### config.mk
export PLATFORM = ihp-sg13g2
export DESIGN_NAME = sync_ram_flat
export DESIGN_NICKNAME = d
export VERILOG_FILES = /design/src/rtl/sync_ram_if.sv /design/src/rtl/sync_ram.sv /design/src/flat_wrapper.sv
export SDC_FILE = /design/constraint.sdc
export NUM_CORES = 1
export LEC_CHECK = 0
export ABC_AREA = 1
export BUFFER_PORTS_ARGS = -buffer_cell sg13g2_buf_4
export CORE_MARGIN = 22
export CORE_UTILIZATION = 55
export DETAILED_ROUTE_END_ITERATION = 8
export HOLD_SLACK_MARGIN = 0.06
export PLACE_DENSITY = 0.79
export SETUP_SLACK_MARGIN = 0.02
export SYNTH_ARGS = -nofsm -noshare
export SYNTH_HDL_FRONTEND = slang
export SYNTH_SLANG_ARGS = --single-unit
export TNS_END_PERCENT = 5
### constraint.sdc
create_clock -name clk -period 0.9 [get_ports clk]
set_input_delay 0.18 -clock clk [delete_from_list [all_inputs] [get_ports clk]]
set_output_delay 0.18 -clock clk [all_outputs]
set_load 0.005 [all_outputs]
### src/rtl/sync_ram_if.sv
// Bus bundle for sync_ram: write enable, shared address, write data and
// registered read data. The master drives the request side; the RAM is the slave.
interface sync_ram_if #(
  parameter int DATA_WIDTH = 4,
  parameter int ADDR_WIDTH = 4
);
  logic                  we;
  logic [ADDR_WIDTH-1:0] address;
  logic [DATA_WIDTH-1:0] data_in;
  logic [DATA_WIDTH-1:0] data_out;

  modport master (
    output we,
    output address,
    output data_in,
    input  data_out
  );

  modport slave (
    input  we,
    input  address,
    input  data_in,
    output data_out
  );
endinterface

### src/rtl/sync_ram.sv
// Single-port synchronous RAM with a registered, write-first read port.
// Storage is plain flip-flops so a synchronous reset can clear every word.
module sync_ram #(
  parameter int DATA_WIDTH = 4,
  parameter int ADDR_WIDTH = 4,
  parameter int DEPTH      = 2 ** ADDR_WIDTH
) (
  input  logic           clk,
  input  logic           rst,
  sync_ram_if.slave      bus
);

  logic [DATA_WIDTH-1:0] mem_q [DEPTH];
  logic [DATA_WIDTH-1:0] mem_d [DEPTH];
  logic [DATA_WIDTH-1:0] data_out_q;
  logic [DATA_WIDTH-1:0] data_out_d;
  logic [DEPTH-1:0]      word_sel;

  // One write strobe per word: full decode, so no two addresses alias.
  for (genvar gi = 0; gi < DEPTH; gi++) begin : g_decode
    assign word_sel[gi] = bus.we && (bus.address == ADDR_WIDTH'(gi));
  end

  // Next-state of the array: only the strobed word takes data_in.
  always_comb begin
    for (int i = 0; i < DEPTH; i++) begin
      mem_d[i] = word_sel[i] ? bus.data_in : mem_q[i];
    end
  end

  // Read path: a write forwards its own data (write-first), otherwise the stored word.
  always_comb begin
    data_out_d = bus.we ? bus.data_in : mem_q[bus.address];
  end

  // State update; reset wins over any write presented in the same cycle.
  always_ff @(posedge clk) begin
    if (rst) begin
      for (int i = 0; i < DEPTH; i++) begin
        mem_q[i] <= '0;
      end
      data_out_q <= '0;
    end else begin
      for (int i = 0; i < DEPTH; i++) begin
        mem_q[i] <= mem_d[i];
      end
      data_out_q <= data_out_d;
    end
  end

  assign bus.data_out = data_out_q;

endmodule

### src/flat_wrapper.sv
// flat-port wrapper written by rule: the top's interface ports become plain ports
module sync_ram_flat 
#(
  parameter int DATA_WIDTH = 4,
  parameter int ADDR_WIDTH = 4,
  parameter int DEPTH      = 2 ** ADDR_WIDTH
)
  (clk, rst, bus_we, bus_address, bus_data_in, bus_data_out);
  sync_ram_if #(.DATA_WIDTH(DATA_WIDTH), .ADDR_WIDTH(ADDR_WIDTH)) bus_i ();
  input  logic clk;
  input  logic rst;
  input wire logic [$bits(bus_i.we)-1:0] bus_we;
  input wire logic [$bits(bus_i.address)-1:0] bus_address;
  input wire logic [$bits(bus_i.data_in)-1:0] bus_data_in;
  output wire logic [$bits(bus_i.data_out)-1:0] bus_data_out;
  assign bus_i.we = bus_we;
  assign bus_i.address = bus_address;
  assign bus_i.data_in = bus_data_in;
  assign bus_data_out = bus_i.data_out;
  sync_ram #(.DATA_WIDTH(DATA_WIDTH), .ADDR_WIDTH(ADDR_WIDTH), .DEPTH(DEPTH)) u_core (.clk(clk), .rst(rst), .bus(bus_i));
endmodule
Word level (Yosys, flattened, before mapping). Memories as Yosys holds them, arrays and structs flattened. Cells that the tools add are included. W data, S select, Z words.

Bits of input ports: 11. Bits in read-only memories: 0. Memories kept: 1. Flip-flop bits (word level): 4. Output and inout port bits: 4. Word-level logic and storage cells: 118. Latch bits: 0. Memory bits (writable): 64.

Add/subtract/negate cells: 0. Div/mod/pow operators: 0. Shifts and indexed selects: 0. Multiply operators: 0. Reduce and logical (&&, ||, !) cells: 33. Bitwise gates (word level): 16. Magnitude comparators: 0. Equality and inequality tests: 31. Multiplexer cells: 36.

Memory list: u_core.mem_q (words 16, bits a word 4, rd ports 1, clocked after Yosys merged registers in 0, write ports 16, line sync_ram.sv:13) `logic [DATA_WIDTH-1:0] mem_q [DEPTH];`.

Operators with widths (count): $mux W4 (33); $eq A4 B4 Y1 const B (8); $reduce_and A2 Y1 (16); $eq A4 B3 Y1 const B (4); $logic_and A1 B1 Y1 (16); $ne A1 B1 Y1 const B (16); $or A1 B1 Y1 (16); $eq A4 B2 Y1 const B (2); $eq A4 B1 Y1 const B (1); $logic_not A4 Y1 (1); $mux W1 (3).

Longest topological paths before layout. Gate-level depths: netlist of run 1.

Depth in word-level cells: 5. Mapped depth: 10. Gate-level depth less buffers: 9.

Worst setup path after synthesis of run 1. No wires, ideal clock.

Kind: input-to-reg. From: in bus_address[1]. To: mem u_core.mem_q[12][1]. Arrival time: 0.788 ns. Setup slack: -0.010 ns. Buffers on the path: 2. Library setup time: 0.122 ns. Stages: 5. Data required time: 0.778 ns. Cells stage by stage: buf_8 -> buf_4 -> nor3_2 -> a21o_1 -> mux2_1.

RTL lines: start: declaration (line flat_wrapper.sv:13) `input wire logic [$bits(bus_i.address)-1:0] bus_address;`; end: declaration (line sync_ram.sv:13).

Worst setup path after layout of run 1.
From: mem u_core.mem_q[14][0]. To: reg u_core.data_out_q[0], in the netlist u_core.bus.data_out[0].

Longest elaborated chain between the ends: 2.

RTL lines: $mem_v2 Z16 W4; $mux W4 (line sync_ram.sv:33) `data_out_d = bus.we ? bus.data_in : mem_q[bus.address];`; end signal: assignment (line sync_ram.sv:47) `data_out_q <= data_out_d;`; end: declaration (line sync_ram.sv:15) `logic [DATA_WIDTH-1:0] data_out_q;`.

No other way between the ends. A chain may end at the register's enable or synchronous reset.

==> metrics.yaml, run 1 <==
start_util: 0.561
firstDrtPassIters: 4
path_buf_inv: 0
rr_endpoint: "u_core.bus.data_out[0]"
worstSetupPathType: "reg2reg"
drv_fanout: 1
cp_common_cell: "nor2_1"
maxSlewHeadroom: 0.866
min_to: "u_core.mem_q[7][1]"
clock-skew-final_ps: 4.88
cp_cell_sequence: "nand3_1 -> nand2_1 -> nor2_1 -> nor2_1 -> nor2_1 -> nor2b_1 -> nor2b_2"
rsz0062_at_grt: "yes"
worst_setup_path_start_kind: "flop"
routabilityCongestion: 0.497
pwr-share-comb: 0.073
cpMaxStageDelayCell: "dfrbpq_1"
status: "complete, but fails checks"
clk_latency_ps: 330
rows: 28
syn_area_sq_mm: 0.00638
die_area_sq_mm: 0.0230
power_frac_clock: 0.318
finalNetCount: 552
yosys-top-cells-area: "dfrbpq_1 (52%), nand2_1 (12%), mux2_1 (6.5%)"
cp.required_ps: 1120
power.density_mw_per_mm2: 888
fin_area_sq_mm: 0.00793
metal2_usage: 0.185
critical_path_arrival_ps: 1040
hold_depth: 3
vias: 3054
use_metal3: 0.123
yosys_warnings: 1
area_growth_pct: 24.2
hold_buffers: 0
p_int_w: 0.00585
hpwlAfterDp_um: 9650
peakVddDrop_mv: 9.26
fmax_mhz: 1220
finalHoldViolCount: 0
endpoint_kind: "flop"
drc: 0
io_buffers: 14
cts_tree: "built"
synth-seq-area-share: 0.522
stdcell_count: 551
wl_per_cell_um: 22.4
core_area_sq_mm: 0.0114
cts-root-buf: "buf_4"
cts_buffer_depth: 2
setup_viol: 0
syn_inst: 397
startpoint: "u_core.mem_q[14][0]"
switching_power_w: 0.00119
rr_startpoint: "u_core.mem_q[14][0]"
fin_util: 0.697
violations: "fanout limit"
synth-compound-area-share: 0.0966
maxCapViolCount: 0
cts.htree.levels: 4
die_w_um: 152
track_usage: 0.0758
ys_types: 25
post-route-min-period_ps: 822
synth.top_cell.area_share: 0.522
synthMuxAreaShare: 0.0654
grt_max_degree: 17
p_sw_frac: 0.169
ios: 15
synth_comb_area_leader: "simple AND/OR/NAND/NOR gates"
cp_top_family: "simple AND/OR/NAND/NOR gates"
rrSetupSlack_ps: 80
synthMostInstantiatedCell: "nand2_1"
vias_per_cell: 5.54
metal4_usage: 0.00337
drt_iter0_markers: 172
p_leak_nw: 263
synth_ff_type: "dfrbpq_1"
seq_power_share: 0.609
cts_made_buffers: 17
synth_simple_gate_area_frac: 0.261
place_area_sq_mm: 0.00747
dp_cells: 522
rr_worst_depth: 7
period_share: 0.913
total_power_w: 0.00704
drv_slew: 0
synthXorXnorAreaFrac: 0
worst_slew_pin_slew_ps: 335
antenna_cells: 0
worstHoldStart: "bus_data_in[1]"
drt-total-wl_um: 12300
max_stage_delay_ps: 180
top_usage_layer: "Metal2"
n_tap_cell: 0
hold_path_class: "in2reg"
synth_commonest_cells: "nand2_1 (106), dfrbpq_1 (68), o21ai_1 (41)"
fill_cells: 558
drive_above_1_share: 0.154
ant_nets: 0
numClockSinks: 68
avgSynthCellArea_sq_um: 16.1
antenna_found_initial: 0
grt-ovfl-total: 0
worst-path-max-fanout: 2
yosysTopAreaCell: "dfrbpq_1"
synth_seq_cells: 68
grt_pass1_vias: 3095
grt_pass1_wl_um: 19700
dieHeight_um: 152
clkTransAtPathRegs_ps: 30
tns_ps: 0
## routing by layer
metal | up-vias | routed length, um
Metal2 | 1330 | 6130
Metal1 | 1589 | -
Metal5 | - | 3
Metal4 | 2 | 764
Metal3 | 133 | 5440
## logic make-up after synthesis
logic type | count (synthesis)
DFF | 68
other | 1
AOI/OAI and AO/OA | 65
and+or+nand+nor | 206
muxes | 23
buffers and inverters | 34
## flip-flops by register name, indices dropped and copies added, names as in the netlist
signal and count:
u_core.bus.data_out 4, u_core.mem_q 64
## worst register-to-register path: stages (launching register included)
cell and delay [ps]:
dfrbpq_1 180, nand3_1 50, nand2_1 50, nor2_1 80, nor2_1 60, nor2_1 90
nor2b_1 140, nor2b_2 50
## stage by stage
stage,hold WS (ps),worst slack [ps]
2_1_floorplan,266,5.71
4_1_cts,128,69.8
6_report,126,78.4
5_1_grt,118,16.4
3_3_place_gp,278,-177
3_5_place_dp,282,-181
## worst max path at each step
stage                                   endpoint  depth (start not counted)
after floorplan           u_core.bus.data_out[0]                         10
after global placement    u_core.bus.data_out[0]                         10
after detailed placement  u_core.bus.data_out[0]                         10
after CTS                 u_core.bus.data_out[3]                          7
after global routing      u_core.bus.data_out[2]                          7
final                     u_core.bus.data_out[0]                          7
## layout make-up
type,count,area (sq um),area share
Timing Repair Buffer,74,818,0.103
Clock inverter,12,65.3,0.00824
Sequential cell,68,3330,0.420
Clock buffer,17,392,0.0494
Inverter,18,118,0.0149
Multi-Input combinational cell,294,2710,0.342
Tie cell,68,494,0.0623
## placed cells by master, fill, tap and decap left out, types with 2 or more instances in the layout
master      n
nand2_2     9
tiehi      68
buf_8      22
a21o_1      4
inv_1      27
a22oi_1     4
nor3_2      2
nor3_1      2
nor2_2      7
buf_2      13
nor2_1     36
mux2_1     23
buf_4      23
o21ai_1    41
a21oi_1    15
nor2b_1    14
nor2b_2     5
dfrbpq_1   68
buf_1      33
nand2_1   105
nand3_1    26
## power by group through the flow
stage                     Combinational, W  Sequential (W)  Clock, W
final                             0.000515         0.00429   0.00224
after global routing              0.000561         0.00430   0.00243
after global placement            0.000493         0.00433         0
after CTS                         0.000505         0.00429   0.00229
after detailed placement          0.000502         0.00433         0
after floorplan                   0.000343         0.00431         0
## timing repair
item                       CTS  global route
hold endpoints to repair     0             0
setup endpoints to repair    0             2
setup buffers                0             0
resized for setup            0             1
No activity file was read; power rests on OpenSTA's default activity.
==> inputs of run 2 (changes only) <==
--- a/config.mk
+++ b/config.mk
@@ -7,11 +7,13 @@
 export LEC_CHECK = 0
 export ABC_AREA = 1
 export BUFFER_PORTS_ARGS = -buffer_cell sg13g2_buf_4
+export CELL_PAD_IN_SITES_DETAIL_PLACEMENT = 2
+export CELL_PAD_IN_SITES_GLOBAL_PLACEMENT = 2
 export CORE_MARGIN = 22
-export CORE_UTILIZATION = 55
+export CORE_UTILIZATION = 37
 export DETAILED_ROUTE_END_ITERATION = 8
 export HOLD_SLACK_MARGIN = 0.06
-export PLACE_DENSITY = 0.79
+export PLACE_DENSITY = 0.78
 export SETUP_SLACK_MARGIN = 0.02
 export SYNTH_ARGS = -nofsm -noshare
 export SYNTH_HDL_FRONTEND = slang
==> metrics.yaml, run 2 (same netlist as run 1, synthesis figures left out) <==
rows: 34
worst_slew_pin_slew_ps: 364
p_leak_nw: 574
finalHoldViolCount: 0
cts-root-buf: "buf_4"
dieHeight_um: 175
finalNetCount: 563
drt-total-wl_um: 14900
cpMaxStageDelayCell: "a21o_2"
core_area_sq_mm: 0.0168
grt_pass1_vias: 3366
status: "complete, but fails checks"
cts_tree: "built"
ios: 15
violations: "fanout limit"
total_power_w: 0.00713
ant_nets: 0
numClockSinks: 68
io_buffers: 14
wl_metal4_um: 200
dr_wl_metal3_um: 6390
top_register: "u_core.mem_q"
period_share: 0.947
power.density_mw_per_mm2: 887
setup_viol: 0
track_usage: 0.0703
clkTransAtPathRegs_ps: 30
wl_per_cell_um: 26.5
die_area_sq_mm: 0.0308
worst_setup_path_start_kind: "input pin"
cp_cell_sequence: "buf_4 -> buf_4 -> nand2_2 -> nor2_2 -> a21o_2 -> mux2_1"
worstSetupPathType: "in2reg"
antenna_cells: 0
post-route-min-period_ps: 852
firstDrtPassIters: 4
maxSlewHeadroom: 0.855
n_tap_cell: 0
maxCapViolCount: 0
start_util: 0.379
worst-path-max-fanout: 7
die_w_um: 175
endpoint_kind: "flop"
fmax_mhz: 1170
grt_max_degree: 17
vias_per_cell: 5.36
rsz0062_at_grt: "yes"
clk_latency_ps: 340
critical_path_arrival_ps: 1080
drt_iter0_markers: 139
drive_above_1_share: 0.153
layout_common_cells: "nand2_1 (104), dfrbpq_1 (68), tiehi (68), buf_1 (51), o21ai_1 (41)"
cp.required_ps: 1120
hpwlAfterDp_um: 11800
hold_path_class: "in2reg"
peakVddDrop_mv: 20.8
drt-metal2-wl_um: 8280
max_stage_delay_ps: 200
area_growth_pct: 25.9
cts_made_buffers: 17
cts_buffer_depth: 2
hold_ws_ps: 167
drc: 0
antenna_found_initial: 0
final_common_cell: "nand2_1"
cts.htree.levels: 4
clock-skew-final_ps: 8.04
drv_slew: 0
routabilityCongestion: 0.506
drv_fanout: 1
grt-ovfl-total: 0
cts_setup_buffers: 0
grt_pass1_wl_um: 23600
cp_common_cell: "buf_4"
largest_reg_flops: 64
top_layer: "Metal4"
vias: 3014
## run 2: worst max-delay path: cells and delay by family
family,cells,cell delay [ps]
buffers and inverters,2,240
AND/OR/NAND/NOR,2,280
multiplexers,1,180
AO/OA/AOI/OAI,1,200
## run 2: final timing paths
check	from	end	slack, ps	cells past startpoint
max	bus_address[0]	u_core.mem_q[13][3]	50	6
min reg2reg	u_core.mem_q[3][1]	u_core.mem_q[3][1]	290	2
max reg2reg	u_core.mem_q[15][3]	u_core.bus.data_out[3]	90	7
min	rst	u_core.mem_q[1][0]	170	4
## run 2: metal layers
| metal | global-route usage | vias to the layer above |
|---|---|---|
| Metal5 | 0 | - |
| Metal4 | 0 | 0 |
| Metal3 | 0.110 | 34 |
| Metal2 | 0.179 | 1372 |
| Metal1 | - | 1608 |
## run 2: area by class of cell
type                            instances  area (sq um)
Fill cell                            1134          8800
Sequential cell                        68          3330
Multi-Input combinational cell        294          2740
Timing Repair Buffer                   85           902
Tie cell                               68           494
Clock buffer                           17           392
Inverter                               18           118
Clock inverter                         12          65.3
## run 2: through the flow
| step | cells | setup slack, ps | area (sq um) | TNS [ps] | util |
|---|---|---|---|---|---|
| 3_5_place_dp | 533 | -285 | 7550 | -13240 | 0.448 |
| 4_1_cts | 562 | 47.8 | 8010 | 0 | 0.475 |
| 3_3_place_gp | 533 | -274 | 7550 | -11680 | 0.448 |
| 2_1_floorplan | 464 | 5.71 | 6950 | 0 | - |
| 6_report | 562 | 47.6 | 8040 | 0 | 0.477 |
| 5_1_grt | 562 | 9.76 | 8040 | 0 | 0.477 |
## run 2: what timing repair did
| item | 4_1_cts | 5_1_grt |
|---|---|---|
| endpoints found under the setup margin | 0 | 4 |
| hold buffers | 0 | 0 |
| resized for setup | 0 | 9 |
## run 2: report_power, final
group,total (W),internal [W],switching (W)
Combinational,0.000548,0.000239,0.000309
Sequential,0.00429,0.00424,0.0000483
Clock,0.00229,0.00138,0.000914
Total,0.00713,0.00586,0.00127
==> inputs of run 3 (changes only) <==
--- a/config.mk
+++ b/config.mk
@@ -6,14 +6,12 @@
 export NUM_CORES = 1
 export LEC_CHECK = 0
 export ABC_AREA = 1
-export BUFFER_PORTS_ARGS = -buffer_cell sg13g2_buf_4
-export CELL_PAD_IN_SITES_DETAIL_PLACEMENT = 2
-export CELL_PAD_IN_SITES_GLOBAL_PLACEMENT = 2
 export CORE_MARGIN = 22
-export CORE_UTILIZATION = 37
+export CORE_UTILIZATION = 62
 export DETAILED_ROUTE_END_ITERATION = 8
+export DONT_BUFFER_PORTS = 1
 export HOLD_SLACK_MARGIN = 0.06
-export PLACE_DENSITY = 0.78
+export PLACE_DENSITY = 0.82
 export SETUP_SLACK_MARGIN = 0.02
 export SYNTH_ARGS = -nofsm -noshare
 export SYNTH_HDL_FRONTEND = slang
==> constraint.sdc (replaced) <==
create_clock -name clk -period 0.8 [get_ports clk]
set_input_delay 0.16 -clock clk [delete_from_list [all_inputs] [get_ports clk]]
set_output_delay 0.16 -clock clk [all_outputs]
set_load 0.005 [all_outputs]
==> metrics.yaml, run 3 (same netlist as run 1, synthesis figures left out) <==
wl_per_cell_um: 22.9
pwr-share-comb: 0.064
clkTransAtPathRegs_ps: 30
grt_pass1_vias: 2920
drv_slew: 0
setup_viol: 0
io_buffers: 0
firstDrtPassIters: 4
cts_buffer_depth: 2
die_w_um: 145
drt_iter0_markers: 250
post-route-min-period_ps: 779
endpoint_kind: "flop"
dp_cells: 487
grt-ovfl-total: 0
hold_buffers: 4
drv_fanout: 1
grt_pass1_wl_um: 18700
drt-total-wl_um: 11900
area_growth_pct: 20.0
cts_made_buffers: 17
p_int_w: 0.00655
rr_worst_depth: 7
rrSetupSlack_ps: 20
hold_depth: 3
grt_max_degree: 28
top_usage_layer: "Metal2"
rows: 26
seq_power_share: 0.617
ios: 15
cts-root-buf: "buf_4"
critical_path_arrival_ps: 1000
final_common_cell: "nand2_1"
period_share: 0.974
rsz0062_at_grt: "yes"
rr_startpoint: "u_core.mem_q[15][0]"
min_to: "u_core.mem_q[5][3]"
routabilityCongestion: 0.521
cp_cell_sequence: "nand3_1 -> nand2_1 -> nor2_1 -> nor2_1 -> nor2_2 -> nor2b_2 -> nor2b_2"
largest_reg_flops: 64
start_util: 0.641
hold_path_class: "in2reg"
use_metal3: 0.124
antenna_cells: 0
finalNetCount: 523
cts.htree.levels: 4
clk_latency_ps: 330
cpMaxStageDelayCell: "dfrbpq_1"
peakVddDrop_mv: 15.3
vias: 2934
core_area_sq_mm: 0.00995
vias_per_cell: 5.62
worst_setup_path_start_kind: "flop"
cts_tree: "built"
fin_area_sq_mm: 0.00766
top_register: "u_core.mem_q"
cp.required_ps: 1020
worst-path-max-fanout: 2
switching_power_w: 0.00129
max_stage_delay_ps: 190
metal2_usage: 0.209
power_frac_clock: 0.320
dieHeight_um: 145
clock-skew-final_ps: 4.26
numClockSinks: 68
layout_common_cells: "nand2_1 (99), tiehi (68), dfrbpq_1 (58), o21ai_1 (41), inv_1 (27)"
violations: "hold timing, fanout limit"
maxCapViolCount: 0
p_leak_nw: 189
hpwlAfterDp_um: 8960
finalHoldViolCount: 7
fmax_mhz: 1280
status: "complete, but fails checks"
metal4_usage: 0.000872
die_area_sq_mm: 0.0212
final.setup.worst_slack_ps: 20.8
drc: 0
track_usage: 0.0808
p_sw_frac: 0.164
stdcell_count: 522
rr_endpoint: "u_core.bus.data_out[0]"
total_power_w: 0.00783
maxSlewHeadroom: 0.856
ant_nets: 0
antenna_found_initial: 0
worstHoldStart: "rst"
place_area_sq_mm: 0.00702
hold_ws_ps: -4.34
drive_above_1_share: 0.184
power.density_mw_per_mm2: 1020
worst_slew_pin_slew_ps: 362
worstSetupPathType: "reg2reg"
pre_cts_ws_ps: -188
n_tap_cell: 0
==> run 3: changes by cell type in the layout (fill, tap and decap cells not counted), sizes merged <==
cell         before  now
buf             102   58
dlygate4sd3       0    4
==> run 3: worst max-delay path by stage <==
stage | cells after the start | start | slack [ps] | to
floorplan | 10 | bus_address[0] | -70 | u_core.bus.data_out[0]
global placement | 5 | bus_we | -160 | u_core.mem_q[2][0]
detailed placement | 5 | bus_we | -190 | u_core.mem_q[6][2]
CTS | 8 | u_core.mem_q[14][1] | -1 | u_core.bus.data_out[1]
global route | 8 | u_core.mem_q[3][2] | -10 | u_core.bus.data_out[2]
finish | 7 | u_core.mem_q[15][0] | 20 | u_core.bus.data_out[0]
==> run 3: power by group through the flow <==
stage	sequential (W)	clock [W]	combinational [W]
2_1_floorplan	0.00485	0	0.000385
3_3_place_gp	0.00486	0	0.000432
3_5_place_dp	0.00487	0	0.000442
4_1_cts	0.00482	0.00257	0.000470
5_1_grt	0.00484	0.00273	0.000537
6_report	0.00483	0.00250	0.000498
==> run 3: area by class of cell <==
type	count	area (sq um)
tie cells	68	494
multi-input cells	294	2790
clock buffers	17	392
fillers	432	2290
repair buffers	45	454
clock inverters	12	65.3
inverters	18	118
flip-flops and latches	68	3350
==> run 3: worst max-delay path, delay by kind of cell (launching register included) <==
kind	cells	cell delay, ps
DFF	1	190
and+or+nand+nor	7	470
==> run 3: routing by layer <==
metal	wire (um)	up-vias
Metal1	-	1524
Metal2	6160	1298
Metal4	630	5
Metal3	5110	107
Metal5	43	-
==> run 3: repair_timing <==
| item | 4_1_cts | 5_1_grt |
|---|---|---|
| setup buffers | 2 | 0 |
| gates cloned | 0 | 0 |
| endpoints found under the setup margin | 4 | 4 |
| pin swaps | 5 | 21 |
| endpoints found under the hold margin | 44 | 40 |
| resized for setup | 6 | 28 |
==> run 3: per-stage QoR <==
stage / TNS [ps] / utilization
floorplan: -1790 / -
global placement: -6920 / 0.705
detailed placement: -8800 / 0.705
CTS: -1.31 / 0.761
global route: -29.5 / 0.770
finish: 0 / 0.770
